**src/rtl/calc_display_ctrl.sv**
```systemverilog
// Display back end for the calculator core: captures one serialized 8-digit
// frame into a shadow bank, commits it atomically, and scans eight common-anode digits.
module calc_display_ctrl #(
    parameter int REFRESH_DIV = 50000,
    parameter bit BLANK_ZEROS = 1'b1
) (
    input  logic       clock,
    input  logic       reset,
    input  logic [1:0] status,
    input  logic [3:0] data,
    input  logic [3:0] pos,
    output logic [7:0] an,
    output logic [6:0] seg,
    output logic       commit,
    output logic       busy
);

    typedef enum logic [1:0] {
        ST_ERROR = 2'b00,
        ST_BUSY  = 2'b01,
        ST_READY = 2'b10,
        ST_PRINT = 2'b11
    } status_e;

    localparam int             DIV_W    = $clog2(REFRESH_DIV);
    localparam logic [DIV_W-1:0] DIV_LAST = DIV_W'(REFRESH_DIV - 1);

    localparam logic [6:0] SEG_E     = 7'b0000110;
    localparam logic [6:0] SEG_R     = 7'b0101111;
    localparam logic [6:0] SEG_O     = 7'b0100011;
    localparam logic [6:0] SEG_BLANK = 7'b1111111;

    function automatic logic [6:0] bcd_to_seg(input logic [3:0] v);
        case (v)
            4'd0:    return 7'b1000000;
            4'd1:    return 7'b1111001;
            4'd2:    return 7'b0100100;
            4'd3:    return 7'b0110000;
            4'd4:    return 7'b0011001;
            4'd5:    return 7'b0010010;
            4'd6:    return 7'b0000010;
            4'd7:    return 7'b1111000;
            4'd8:    return 7'b0000000;
            4'd9:    return 7'b0010000;
            default: return SEG_BLANK;
        endcase
    endfunction

    logic [3:0]       r_shadow [8];
    logic [3:0]       r_disp   [8];
    logic [3:0]       w_shadow_next [8];
    logic [3:0]       r_pos_q;
    status_e          r_status_q;
    logic             r_commit;
    logic             r_busy;
    logic [DIV_W-1:0] r_div;
    logic [2:0]       r_sel;
    logic [7:0]       r_an;
    logic [6:0]       r_seg;

    logic             w_cap;
    logic             w_commit;
    logic [3:0]       w_pos_m1;
    logic [7:0]       w_lead;
    logic [7:0]       w_digit_blank;
    logic [6:0]       w_seg_next;

    assign w_pos_m1 = pos - 4'd1;
    assign w_cap    = (status == ST_PRINT) && (pos != r_pos_q) &&
                      (pos >= 4'd1) && (pos <= 4'd8);
    assign w_commit = (r_status_q == ST_PRINT) && (status == ST_READY);

    // Fold a same-cycle capture into the bank that is about to be committed.
    always_comb begin
        for (int k = 0; k < 8; k++) w_shadow_next[k] = r_shadow[k];
        if (w_cap) w_shadow_next[w_pos_m1[2:0]] = data;
    end

    // NOTE: both digit banks are reset explicitly so a frame aborted by reset
    // can never leak into the next commit; they are small enough to be plain flops.
    always_ff @(posedge clock or negedge reset) begin
        if (!reset) begin
            for (int k = 0; k < 8; k++) begin
                r_shadow[k] <= 4'd0;
                r_disp[k]   <= 4'd0;
            end
            r_pos_q    <= 4'd0;
            r_status_q <= ST_READY;
            r_commit   <= 1'b0;
            r_busy     <= 1'b0;
        end else begin
            r_pos_q    <= pos;
            r_status_q <= status_e'(status);
            r_commit   <= w_commit;
            r_busy     <= (status == ST_BUSY);
            for (int k = 0; k < 8; k++) begin
                if (w_commit) begin
                    r_disp[k]   <= w_shadow_next[k];
                    r_shadow[k] <= 4'd0;
                end else begin
                    r_shadow[k] <= w_shadow_next[k];
                end
            end
        end
    end

    // A digit is a leading zero when it and everything above it carry no numeral.
    always_comb begin
        w_lead[7] = (r_disp[7] == 4'd0) || (r_disp[7] > 4'd9);
        for (int k = 6; k >= 0; k--)
            w_lead[k] = w_lead[k+1] && ((r_disp[k] == 4'd0) || (r_disp[k] > 4'd9));
        for (int k = 0; k < 8; k++)
            w_digit_blank[k] = (r_disp[k] > 4'd9) || (BLANK_ZEROS && (k != 0) && w_lead[k]);
    end

    always_comb begin
        w_seg_next = SEG_BLANK;
        if (status == ST_ERROR) begin
            case (r_sel)
                3'd3:      w_seg_next = SEG_E;
                3'd2:      w_seg_next = SEG_R;
                3'd1:      w_seg_next = SEG_R;
                3'd0:      w_seg_next = SEG_O;
                default:   w_seg_next = SEG_BLANK;
            endcase
        end else if (!w_digit_blank[r_sel]) begin
            w_seg_next = bcd_to_seg(r_disp[r_sel]);
        end
    end

    always_ff @(posedge clock or negedge reset) begin
        if (!reset) begin
            r_div <= '0;
            r_sel <= 3'd0;
            r_an  <= 8'hFF;
            r_seg <= SEG_BLANK;
        end else begin
            if (r_div == DIV_LAST) begin
                r_div <= '0;
                r_sel <= r_sel + 3'd1;
            end else begin
                r_div <= r_div + 1'b1;
            end
            r_an  <= ~(8'h01 << r_sel);
            r_seg <= w_seg_next;
        end
    end

    assign an     = r_an;
    assign seg    = r_seg;
    assign commit = r_commit;
    assign busy   = r_busy;

endmodule
```
**config.mk**
```make
export PLATFORM = ihp-sg13g2
export DESIGN_NAME = calc_display_ctrl
export DESIGN_NICKNAME = d
export VERILOG_FILES = /design/src/rtl/calc_display_ctrl.sv
export SDC_FILE = /design/constraint.sdc
export NUM_CORES = 1
export LEC_CHECK = 0
export BUFFER_PORTS_ARGS = -buffer_cell sg13g2_buf_2
export CORE_UTILIZATION = 57
export CTS_CLUSTER_SIZE = 7
export DETAILED_ROUTE_END_ITERATION = 8
export PLACE_DENSITY = 0.78
export SETUP_SLACK_MARGIN = 0.02
export SYNTH_ARGS = -nofsm -noshare
export SYNTH_HDL_FRONTEND = slang
export SYNTH_SLANG_ARGS = --single-unit
```
**constraint.sdc**
```tcl
create_clock -name clock -period 1.8 [get_ports clock]
set_input_delay 0 -clock clock [delete_from_list [all_inputs] [get_ports clock]]
set_output_delay 0 -clock clock [all_outputs]
set_load 0.1 [all_outputs]
```
**ihp-sg13g2_excerpts/config.mk**
```make
# From ihp-sg13g2/config.mk (excerpt)
# The design's config.mk overrides what is set with ?=.
export DONT_USE_CELLS += \
sg13g2_lgcp_1 \
sg13g2_sighold \
sg13g2_slgcp_1 \
sg13g2_dfrbp_2
export MIN_ROUTING_LAYER    ?= Metal2
export MAX_ROUTING_LAYER    ?= Metal5
```
**ihp-sg13g2_excerpts/tech.lef**
```lef
# From ihp-sg13g2/lef/sg13g2_tech.lef (excerpt)
LAYER Metal1
  TYPE ROUTING ;
  DIRECTION HORIZONTAL ;
  PITCH 0.42 ;
  WIDTH 0.16 ;
END Metal1
LAYER Metal2
  TYPE ROUTING ;
  DIRECTION VERTICAL ;
  PITCH 0.48 ;
  WIDTH 0.20 ;
END Metal2
LAYER Metal3
  TYPE ROUTING ;
  DIRECTION HORIZONTAL ;
  PITCH 0.42 ;
  WIDTH 0.20 ;
END Metal3
LAYER Metal4
  TYPE ROUTING ;
  DIRECTION VERTICAL ;
  PITCH 0.48 ;
  WIDTH 0.20 ;
END Metal4
LAYER Metal5
  TYPE ROUTING ;
  DIRECTION HORIZONTAL ;
  PITCH 0.42 ;
  WIDTH 0.20 ;
END Metal5
# From ihp-sg13g2/lef/sg13g2_stdcell.lef (excerpt)
SITE CoreSite
  CLASS CORE ;
  SIZE 0.48 BY 3.78 ;
END CoreSite
```
**ihp-sg13g2_excerpts/setRC.tcl**
```tcl
# From ihp-sg13g2/setRC.tcl (excerpt)
# kohm/um and pF/um, for estimates until the routed wires are extracted.
set_layer_rc -layer Metal2 -resistance 2.53519E-03 -capacitance 1.69121E-04
set_layer_rc -layer Metal3 -resistance 1.54329E-03 -capacitance 1.82832E-04
set_layer_rc -layer Metal4 -resistance 6.31424E-04 -capacitance 1.66454E-04
set_layer_rc -layer Metal5 -resistance 6.84051E-04 -capacitance 8.57431E-05
set_wire_rc -signal -resistance 2.07259E-03 -capacitance 1.73072E-04
set_wire_rc -clock -resistance 2.48603E-03 -capacitance 1.44812E-04
```
**ihp-sg13g2_excerpts/cells.lib**
```liberty
/* Excerpt of the cell library that the flow read, with its values unchanged. It holds, for a
   selection of cell families, the type with the most total area after synthesis (run 1). It also
   covers part of the worst setup path after layout (run 1). Some of that path's arcs have their
   delay table, with only the index points near the path's slews and loads. Where several tables fit
   an arc's edges, the slowest sets its delay; tables that set no delay on this path are left out.
   Everything else is left out. */
/* ihp-sg13g2/lib/sg13g2_stdcell_typ_1p20V_25C.lib */
library (sg13g2_stdcell_typ_1p20V_25C) {
  delay_model : table_lookup;
  capacitive_load_unit (1,pf);
  leakage_power_unit : "1pW";
  time_unit : "1ns";
  voltage_unit : "1V";
  nom_temperature : 25;
  nom_voltage : 1.2;
  operating_conditions (sg13g2_stdcell_typ_1p20V_25C) {
    process : 1;
    temperature : 25;
    voltage : 1.2;
  }
  lu_table_template (TIMING_DELAY_7x7ds1) {
    variable_1 : input_net_transition;
    variable_2 : total_output_net_capacitance;
  }
  cell (sg13g2_a21o_1) {
    area : 12.7008;
    pin (X) {
      direction : "output";
      function : "((A1*A2)+B1)";
      max_capacitance : 0.3;
      timing () {
        related_pin : "B1";
        timing_sense : positive_unate;
        timing_type : combinational;
        when : "(A1 * !A2)";
        cell_rise (TIMING_DELAY_7x7ds1) {
          index_1 ("0.0966, 0.174");
          index_2 ("0.001, 0.0234");
          values ( \
            "0.0869486, 0.154797", \
            "0.1082, 0.178382" \
          );
        }
      }
    }
    pin (A1) {
      direction : "input";
      capacitance : 0.00271758;
    }
    pin (A2) {
      direction : "input";
      capacitance : 0.00280734;
    }
    pin (B1) {
      direction : "input";
      capacitance : 0.00263163;
    }
  }
  cell (sg13g2_a221oi_1) {
    area : 14.5152;
    pin (Y) {
      direction : "output";
      function : "!((A1*A2)+(B1*B2)+C1)";
      max_capacitance : 0.3;
      timing () {
        related_pin : "C1";
        timing_sense : negative_unate;
        timing_type : combinational;
        when : "(!A1 * !A2 * B1 * !B2)";
        cell_rise (TIMING_DELAY_7x7ds1) {
          index_1 ("0.0966, 0.174, 0.3294");
          index_2 ("0.001, 0.0234");
          values ( \
            "0.0892334, 0.26018", \
            "0.109292, 0.292247", \
            "0.137198, 0.353747" \
          );
        }
      }
    }
    pin (A1) {
      direction : "input";
      capacitance : 0.00296655;
    }
    pin (A2) {
      direction : "input";
      capacitance : 0.00300247;
    }
    pin (B1) {
      direction : "input";
      capacitance : 0.00292453;
    }
    pin (B2) {
      direction : "input";
      capacitance : 0.00302059;
    }
    pin (C1) {
      direction : "input";
      capacitance : 0.0028559;
    }
  }
  cell (sg13g2_buf_1) {
    area : 7.2576;
    pin (X) {
      direction : "output";
      function : "A";
      max_capacitance : 0.3;
      timing () {
        related_pin : "A";
        timing_sense : positive_unate;
        timing_type : combinational;
        cell_rise (TIMING_DELAY_7x7ds1) {
          index_1 ("0.0966, 0.174, 0.3294, 0.6408");
          index_2 ("0.001, 0.0234, 0.039");
          values ( \
            "0.0829743, 0.149228, 0.192875", \
            "0.103788, 0.170779, 0.214343", \
            "0.132908, 0.202704, 0.246186", \
            "0.172056, 0.249008, 0.292117" \
          );
        }
      }
    }
    pin (A) {
      direction : "input";
      capacitance : 0.00226339;
    }
  }
  cell (sg13g2_dfrbpq_1) {
    area : 48.9888;
    cell_leakage_power : 510.516;
    pin (Q) {
      direction : "output";
      function : "IQ";
      max_capacitance : 0.3;
      timing () {
        related_pin : "CLK";
        timing_sense : non_unate;
        timing_type : rising_edge;
        cell_rise (TIMING_DELAY_7x7ds1) {
          index_1 ("0.0186, 0.0966");
          index_2 ("0.0234, 0.039, 0.0648");
          values ( \
            "0.221556, 0.264872, 0.336742", \
            "0.259702, 0.303134, 0.374646" \
          );
        }
      }
    }
    pin (CLK) {
      direction : "input";
      capacitance : 0.00276968;
    }
    pin (D) {
      direction : "input";
      capacitance : 0.00141962;
    }
    pin (RESET_B) {
      direction : "input";
      capacitance : 0.00508666;
    }
    ff (IQ,IQN) {
      clear : "RESET_B'";
      clocked_on : "CLK";
      next_state : "D";
    }
  }
  cell (sg13g2_mux2_1) {
    area : 18.144;
    cell_leakage_power : 246.339;
    pin (X) {
      direction : "output";
      function : "(!S*A0)+(S*A1)";
      max_capacitance : 0.3;
    }
    pin (A0) {
      direction : "input";
      capacitance : 0.00278055;
    }
    pin (A1) {
      direction : "input";
      capacitance : 0.00288461;
    }
    pin (S) {
      direction : "input";
      capacitance : 0.00505031;
    }
  }
  cell (sg13g2_nand2b_1) {
    area : 9.072;
    pin (Y) {
      direction : "output";
      function : "!(!A_N*B)";
      max_capacitance : 0.3;
      timing () {
        related_pin : "A_N";
        timing_sense : positive_unate;
        timing_type : combinational;
        cell_rise (TIMING_DELAY_7x7ds1) {
          index_1 ("0.0186, 0.0966");
          index_2 ("0.001, 0.0234, 0.039");
          values ( \
            "0.0520899, 0.117563, 0.161084", \
            "0.0854411, 0.151485, 0.195193" \
          );
        }
      }
    }
    pin (A_N) {
      direction : "input";
      capacitance : 0.00224218;
    }
    pin (B) {
      direction : "input";
      capacitance : 0.00302537;
    }
  }
  cell (sg13g2_nand4_1) {
    area : 10.8864;
    pin (Y) {
      direction : "output";
      function : "!(A*B*C*D)";
      max_capacitance : 0.3;
      timing () {
        related_pin : "D";
        timing_sense : negative_unate;
        timing_type : combinational;
        cell_fall (TIMING_DELAY_7x7ds1) {
          index_1 ("0.0186, 0.0966");
          index_2 ("0.001, 0.0234");
          values ( \
            "0.0829563, 0.26089", \
            "0.108794, 0.289985" \
          );
        }
      }
    }
    pin (A) {
      direction : "input";
      capacitance : 0.00287103;
    }
    pin (B) {
      direction : "input";
      capacitance : 0.00301034;
    }
    pin (C) {
      direction : "input";
      capacitance : 0.00302907;
    }
    pin (D) {
      direction : "input";
      capacitance : 0.00299934;
    }
  }
  cell (sg13g2_nor2b_1) {
    area : 9.072;
    cell_leakage_power : 130.258;
    pin (Y) {
      direction : "output";
      function : "!(A+!B_N)";
      max_capacitance : 0.3;
    }
    pin (A) {
      direction : "input";
      capacitance : 0.00292348;
    }
    pin (B_N) {
      direction : "input";
      capacitance : 0.00226593;
    }
  }
  cell (sg13g2_o21ai_1) {
    area : 9.072;
    cell_leakage_power : 126.64;
    pin (Y) {
      direction : "output";
      function : "!((A1+A2)*B1)";
      max_capacitance : 0.3;
    }
    pin (A1) {
      direction : "input";
      capacitance : 0.00337155;
    }
    pin (A2) {
      direction : "input";
      capacitance : 0.0033406;
    }
    pin (B1) {
      direction : "input";
      capacitance : 0.00320963;
    }
  }
  cell (sg13g2_or2_1) {
    area : 9.072;
    pin (X) {
      direction : "output";
      function : "(A+B)";
      max_capacitance : 0.3;
      timing () {
        related_pin : "A";
        timing_sense : positive_unate;
        timing_type : combinational;
        cell_rise (TIMING_DELAY_7x7ds1) {
          index_1 ("0.0186, 0.0966, 0.174");
          index_2 ("0.001, 0.0234");
          values ( \
            "0.0563667, 0.122341", \
            "0.0935304, 0.160028", \
            "0.117497, 0.184864" \
          );
        }
      }
    }
    pin (A) {
      direction : "input";
      capacitance : 0.00246875;
    }
    pin (B) {
      direction : "input";
      capacitance : 0.00229712;
    }
  }
}
```
Cells and area after synthesis (run 1), for the excerpt's cell types
cells by type
  cell              number  total area (µm²)
  dfrbpq_1          106     5192.8
  mux2_1            74      1342.7
  nor2b_1           36      326.6
  o21ai_1           20      181.4
  buf_1             14      101.6
  or2_1             8       72.6
  nand4_1           6       65.3
  a21o_1            5       63.5
  a221oi_1          3       43.5
  nand2b_1          4       36.3
  other types (22)  161     1738.0
  total             437     9164.3

Cell delays on the worst setup path of the routed design (run 1)
With extracted wires. A load is pins plus wire; the timer also models wire resistance, so a delay can differ from the table's value at that load.

start of the path
  path type = flip-flop to flip-flop
  launch clock arrival = 0.3445 ns

arcs
  cell      arc       edge in and out  wire delay to the input (ns)  slew at the input (ns)  fanout  load (pF)  cell delay (ns)
  dfrbpq_1  CLK -> Q  rise -> rise     0.0000                        0.0412                  7       0.0477     0.2993
  buf_1     A -> X    rise -> rise     0.0006                        0.1979                  6       0.0281     0.1888
  buf_1     A -> X    rise -> rise     0.0002                        0.1214                  5       0.0190     0.1431
  nand2b_1  A_N -> Y  rise -> rise     0.0002                        0.0862                  4       0.0192     0.1344
  or2_1     A -> X    rise -> rise     0.0001                        0.1000                  2       0.0107     0.1233
  nand4_1   D -> Y    rise -> fall     0.0000                        0.0557                  1       0.0070     0.1428
  a221oi_1  C1 -> Y   fall -> rise     0.0001                        0.1220                  2       0.0084     0.1537
  a21o_1    B1 -> X   rise -> rise     0.0001                        0.1706                  2       0.0081     0.1296
  a21o_1    A1 -> X   rise -> rise     0.0000                        0.0486                  1       0.0038     0.1034

at the end point
  data arrival time = 1.7644 ns
  data required time = 2.0254 ns
  slack = 0.2610 ns

==> run metrics, run 1 <==
status=complete, but fails checks; failing checks=max-fanout violations; post-synthesis cell type count=32; Fmax=649.8 MHz; Sequential Power Share=0.659; Worst setup EP type=register; Cell Rows=33; count of pins over their slew limit=0; GR Overflow Total=0; Worst-Skew Late Latency=0.35 ns; DR pass1 iterations=4; vias in the first global route=3511; Via-to-Cell Ratio=6.693; CP max-delay cell=dfrbpq_1; I/O pins=29; final wirelength=14.45 mm; power share of the clock group=0.233; cts bufs inserted=17; Max-slew headroom=0.8469; Pleak=420.3 nW; Synthesized Nets=449; Power Dens Cells=531.4 mW/mm²; Final Cell Area=0.01002 mm²; first-pass GRT wire length=23.61 mm; Initial Util=0.5820; Die Wd=161.8 µm; worst hold start=data[1]; number of diodes=0; Yosys top cell area share=0.5666; Switch Pwr=968.8 µW; DR vias=3400; Mapped Cells=437; Power Internal=4.358 mW; Critical Path AT=1.76 ns; clk sinks=106; CTS Root Cell=buf_4; post-detailed-route count of antenna-violating nets=0; CTS H-tree depth=4; Fin Setup TNS=0 ns; FF-to-FF path depth=8; Final setup viols=0; DP Area=0.009453 mm²; IO Port Bufs=28; Avg Cell Area, Syn=20.97 µm²; final hold vios=0; Design Power=5.327 mW; drt drc=0; CP Data Required Time=2.03 ns; post-synth top area cell=dfrbpq_1; initial antenna violation count=0; Final Non-Filler Cells=508; hold path depth=3; tap cells=0; Reg-to-Reg End=seg[0]$_DFF_PN1_; max incr delay on CP=0.30 ns; post-DR wirelength/cell=28.44 µm; CTS tree=built; GRT Total Usage=0.07819; clk buf depth=2; Yosys warning total=1; sw frac=0.1819; RSZ-0062 raised after global routing=false; Worst-Margin Slew=0.3839 ns; share of layout cells above drive strength 1=0.1083; flop2flop setup slack=0.26 ns; top area cells in the synthesized netlist=dfrbpq_1 57%, mux2_1 15%, nor2b_1 3.6%; VDD IR max=8997 µV; Logic pwr share=0.108; Detailed Place HPWL=10.81 mm; Seq/Total Area, Yosys=0.5666; Post-Syn Area=0.009165 mm²; die height=161.8 µm; largest net degree at the start of global routing=17; Reg clk slew, reported paths=0.04 ns; nets=516; Final period util=0.8550; CP startpoint kind=register; sink of the worst hold path=r_shadow[25]$_DFF_PN0_; Die ar.=0.02618 mm²; Primary FF master, synth=dfrbpq_1; Area Overhead vs Synth=9.385%; placed insts=476; RR Startpoint=r_sel[1]$_DFFE_PN0P_; worst hold path class=in2reg; max-fanout violation count=1; clk_skew=0.006440 ns; crit-path max FO=7; fin crit period=1.539 ns; CORE AREA=0.01575 mm²; placer congestion estimate=0.4815; crit-path cells=buf_1 -> buf_1 -> nand2b_1 -> or2_1 -> nand4_1 -> a221oi_1 -> a21o_1 -> a21o_1; kind of critical path=reg2reg; maxcap violations=0; DRT iter0 DRCs=224; synthesized flop and latch total=106
## cells in the mapped netlist (7+ instances only)
| cell | instances |
|---|---|
| buf_1 | 14 |
| o21ai_1 | 20 |
| or2_1 | 8 |
| nand2_1 | 18 |
| inv_1 | 28 |
| nor2b_1 | 36 |
| xnor2_1 | 12 |
| buf_2 | 7 |
| nand3_1 | 8 |
| dfrbpq_1 | 106 |
| nor2_1 | 23 |
| mux2_1 | 74 |
| xor2_1 | 11 |
| or4_1 | 8 |
## stage by stage
stage	utilization	setup WS, ns	hold slack, ns
floorplan	-	0.5755	0.03223
global placement	0.6003	0.3720	0.1247
detailed placement	0.6003	0.3201	0.1271
CTS	0.6356	0.2920	0.001228
global route	0.6366	0.1135	0.005213
finish	0.6366	0.2610	0.01107
## logic make-up (layout without fill, tap and decap cells)
family          after synthesis  in the layout  synth area share
mux                          80             80            0.1715
buf+inv                      52            123           0.04138
xor+xnor                     23             23           0.03643
simple gates                137            137            0.1408
compound gates               39             39           0.04334
flops                       106            106            0.5666
## area by class of cell
class,count,area (µm²)
clock buffers,17,391.9
clock inverters,6,32.66
fillers,740,5723
inverters,28,152.4
multi-input cells,279,3593
flip-flops and latches,106,5193
repair buffers,72,662.3
## worst max path at each step
stage | start | end | slack (ns) | cells after the start
6_report | r_sel[1]$_DFFE_PN0P_ | seg[0]$_DFF_PN1_ | 0.26 | 8
5_1_grt | r_sel[1]$_DFFE_PN0P_ | seg[3]$_DFF_PN1_ | 0.11 | 8
4_1_cts | r_sel[1]$_DFFE_PN0P_ | seg[0]$_DFF_PN1_ | 0.29 | 8
3_5_place_dp | r_sel[1]$_DFFE_PN0P_ | seg[0]$_DFF_PN1_ | 0.32 | 8
3_3_place_gp | r_sel[1]$_DFFE_PN0P_ | seg[0]$_DFF_PN1_ | 0.37 | 7
2_1_floorplan | r_sel[1]$_DFFE_PN0P_ | seg[0]$_DFF_PN1_ | 0.58 | 8
## placed cells by master (no fill, tap or decap), types with 16 or more instances in the layout
cell type	instances
buf_1	31
buf_2	32
buf_8	16
dfrbpq_1	106
nor2b_1	36
inv_1	34
o21ai_1	20
nor2_1	23
mux2_1	74
nand2_1	18
## sequential cells by signal (all words and copies together) (netlist names)
register	flops
seg	7
r_shadow	32
r_disp	32
r_sel	3
commit	1
r_status_q	2
r_pos_q	4
an	8
r_div	16
busy	1
## per-layer routing
layer,share of wire,up-vias,GRT usage,routed length (µm)
Metal5,0,-,0,0
Metal4,0.025,0,0.0008684,355
Metal3,0.44,85,0.1199,6366
Metal1,-,1738,-,-
Metal2,0.53,1577,0.2016,7728
## critical path: cells and delay by family (launching register included)
family	cells	cell delay (ns)
AOI/OAI and AO/OA	3	0.38
buffers and inverters	2	0.33
DFF	1	0.30
and+or+nand+nor	3	0.39
## power by group through the flow
stage / clock [mW] / sequential, mW / combinational (mW)
5_1_grt: 1.35 / 3.52 / 0.623
3_5_place_dp: 0 / 3.54 / 0.561
2_1_floorplan: 0 / 3.51 / 0.430
3_3_place_gp: 0 / 3.54 / 0.547
6_report: 1.24 / 3.51 / 0.578
4_1_cts: 1.27 / 3.51 / 0.577
## repair_timing
action                                 CTS  global route
endpoints found under the hold margin   13             1
setup buffers                            0             0
hold buffers                             8             1
gates resized for setup                  0             0
Note: power is estimated with default switching activity, not from simulation.
==> inputs of run 2 (changes only) <==
--- a/config.mk
+++ b/config.mk
@@ -10,6 +10,7 @@
 export CTS_CLUSTER_SIZE = 7
 export DETAILED_ROUTE_END_ITERATION = 8
 export PLACE_DENSITY = 0.78
+export RECOVER_POWER = 50
 export SETUP_SLACK_MARGIN = 0.02
 export SYNTH_ARGS = -nofsm -noshare
 export SYNTH_HDL_FRONTEND = slang
==> run 2 against run 1 <==
The flow still finishes with violations (max-fanout violations). Via count shrank 1.1%. Routed wire length shrank 0.33%. Maximum frequency shrank 0.56%.
==> run metrics, run 2 (synthesis gave the netlist of run 1 again) <==
Metal2 Use GR=0.2016; tap cells=0; Final period util=0.8598; VDD IR max=9485 µV; # resized after CTS=0; Worst setup EP type=register; Regs by FF count=r_disp: 32 flops, r_shadow: 32 flops, r_div: 16 flops; worst hold margin=0.01129 ns; Reg clk slew, reported paths=0.04 ns; Power Dens Cells=532.7 mW/mm²; Worst-Skew Late Latency=0.34 ns; nets=516; Die ar.=0.02618 mm²; clk_skew=0.006061 ns; Power Internal=4.348 mW; Final setup viols=0; Via-to-Cell Ratio=6.622; Cell Rows=33; final wirelength=14.40 mm; placer congestion estimate=0.4815; RSZ-0062 raised after global routing=false; CP bufs+invs=2; kind of critical path=reg2reg; setup fix buffers added after clock tree synthesis=0; maxcap violations=0; I/O pins=29; most frequent cells in the layout=106 x dfrbpq_1, 74 x mux2_1, 57 x buf_1; initial antenna violation count=0; share of layout cells above drive strength 1=0.05709; CORE AREA=0.01575 mm²; power share of the clock group=0.233; Sequential Power Share=0.660; GRT Total Usage=0.07819; Max-slew headroom=0.8305; worst hold path class=in2reg; CP Data Required Time=2.01 ns; vias in the first global route=3511; crit-path cells=buf_1 -> buf_1 -> nor2b_1 -> a21oi_1 -> o21ai_1 -> a221oi_1 -> a21oi_1 -> a22oi_1; clk sinks=106; GR Layer Usage Metal4=0.0008684; final setup margin=0.2524 ns; Pleak=419.6 nW; GR Overflow Total=0; DRT iter0 DRCs=205; DR vias=3364; post-detailed-route count of antenna-violating nets=0; post-DR wirelength/cell=28.35 µm; Area Overhead vs Synth=8.870%; Metal3 Usage GRT=0.1199; first-pass GRT wire length=23.61 mm; Routed Metal2 length=7.710 mm; CTS H-tree depth=4; Fin Setup TNS=0 ns; pre-CTS worst setup slack=0.3201 ns; number of diodes=0; count of pins over their slew limit=0; placed insts=476; CTS Root Cell=buf_4; crit-path max FO=7; Switch Pwr=965.7 µW; Worst-Margin Slew=0.4251 ns; Detailed Place HPWL=10.81 mm; Logic pwr share=0.107; final hold vios=0; Design Power=5.315 mW; Multi-input gate area=0.003593 mm²; IO Port Bufs=28; Metal4 WL=342 µm; cts bufs inserted=17; CP startpoint kind=register; failing checks=max-fanout violations; max incr delay on CP=0.30 ns; drt drc=0; max-fanout violation count=1; DR WL Metal3=6.349 mm; Critical Path AT=1.76 ns; CP max-delay cell=dfrbpq_1; gr busiest metal=Metal2; sw frac=0.1817; largest net degree at the start of global routing=17; CTS tree=built; FILL cells=751; fin crit period=1.548 ns; Fmax=646.2 MHz; Final Non-Filler Cells=508; Largest delay share family, worst path=compound AO/OA/AOI/OAI gates; commonest non-fill, non-tap cell in the layout=dfrbpq_1; Reg area=0.005193 mm²; status=complete, but fails checks; Initial Util=0.5820; DR pass1 iterations=4; clk buf depth=2; Die Wd=161.8 µm; die height=161.8 µm
-- run 2: stage by stage --
step             util  instance area, µm²
2_1_floorplan       -                9165
3_3_place_gp   0.6003                9453
3_5_place_dp   0.6003                9453
4_1_cts        0.6356               10010
5_1_grt        0.6336                9977
6_report       0.6336                9977
-- run 2: final cells by class --
| type | instances | share of cell area |
|---|---|---|
| multi-input cells | 279 | 0.3601 |
| clock buffers | 17 | 0.03928 |
| repair buffers | 72 | 0.06165 |
| inverters | 28 | 0.01528 |
| clock inverters | 6 | 0.003273 |
| flip-flops and latches | 106 | 0.5205 |
-- run 2: path summary, 6_finish.rpt --
| path | to | start | slack [ns] | depth (start not counted) |
|---|---|---|---|---|
| worst max-delay path | seg[3]$_DFF_PN1_ | r_sel[1]$_DFFE_PN0P_ | 0.25 | 8 |
| worst min-delay path | r_shadow[25]$_DFF_PN0_ | data[1] | 0.01 | 3 |
| worst max register to register | seg[3]$_DFF_PN1_ | r_sel[1]$_DFFE_PN0P_ | 0.25 | 8 |
| worst min register to register | r_div[2]$_DFF_PN0_ | r_div[2]$_DFF_PN0_ | 0.30 | 1 |
| max in group asynchronous | r_div[12]$_DFF_PN0_ | reset | 0.75 | 5 |
| min in group asynchronous | r_disp[21]$_DFFE_PN0P_ | reset | 0.34 | 2 |
-- run 2: repair_timing --
action | 4_1_cts | 5_1_grt
setup endpoints to repair | 0 | 0
hold buffers | 8 | 1
hold endpoints to repair | 13 | 1
-- run 2: worst reg2reg max path, stage by stage, from the launching register on --
cell and delay [ns]:
dfrbpq_1 0.30, buf_1 0.19, buf_1 0.14, nor2b_1 0.20, a21oi_1 0.07, o21ai_1 0.15, a221oi_1 0.13, a21oi_1 0.15
a22oi_1 0.10
-- run 2: per-layer routing --
metal	up-vias	part of all wire
Metal2	1555	0.54
Metal5	-	0
Metal4	0	0.024
Metal1	1736	-
Metal3	73	0.44
-- run 2: power groups by stage --
stage | combinational [mW] | sequential (mW) | clock, mW
detailed placement | 0.561 | 3.54 | 0
CTS | 0.577 | 3.51 | 1.27
finish | 0.567 | 3.51 | 1.24
global route | 0.613 | 3.52 | 1.35
floorplan | 0.430 | 3.51 | 0
global placement | 0.547 | 3.54 | 0
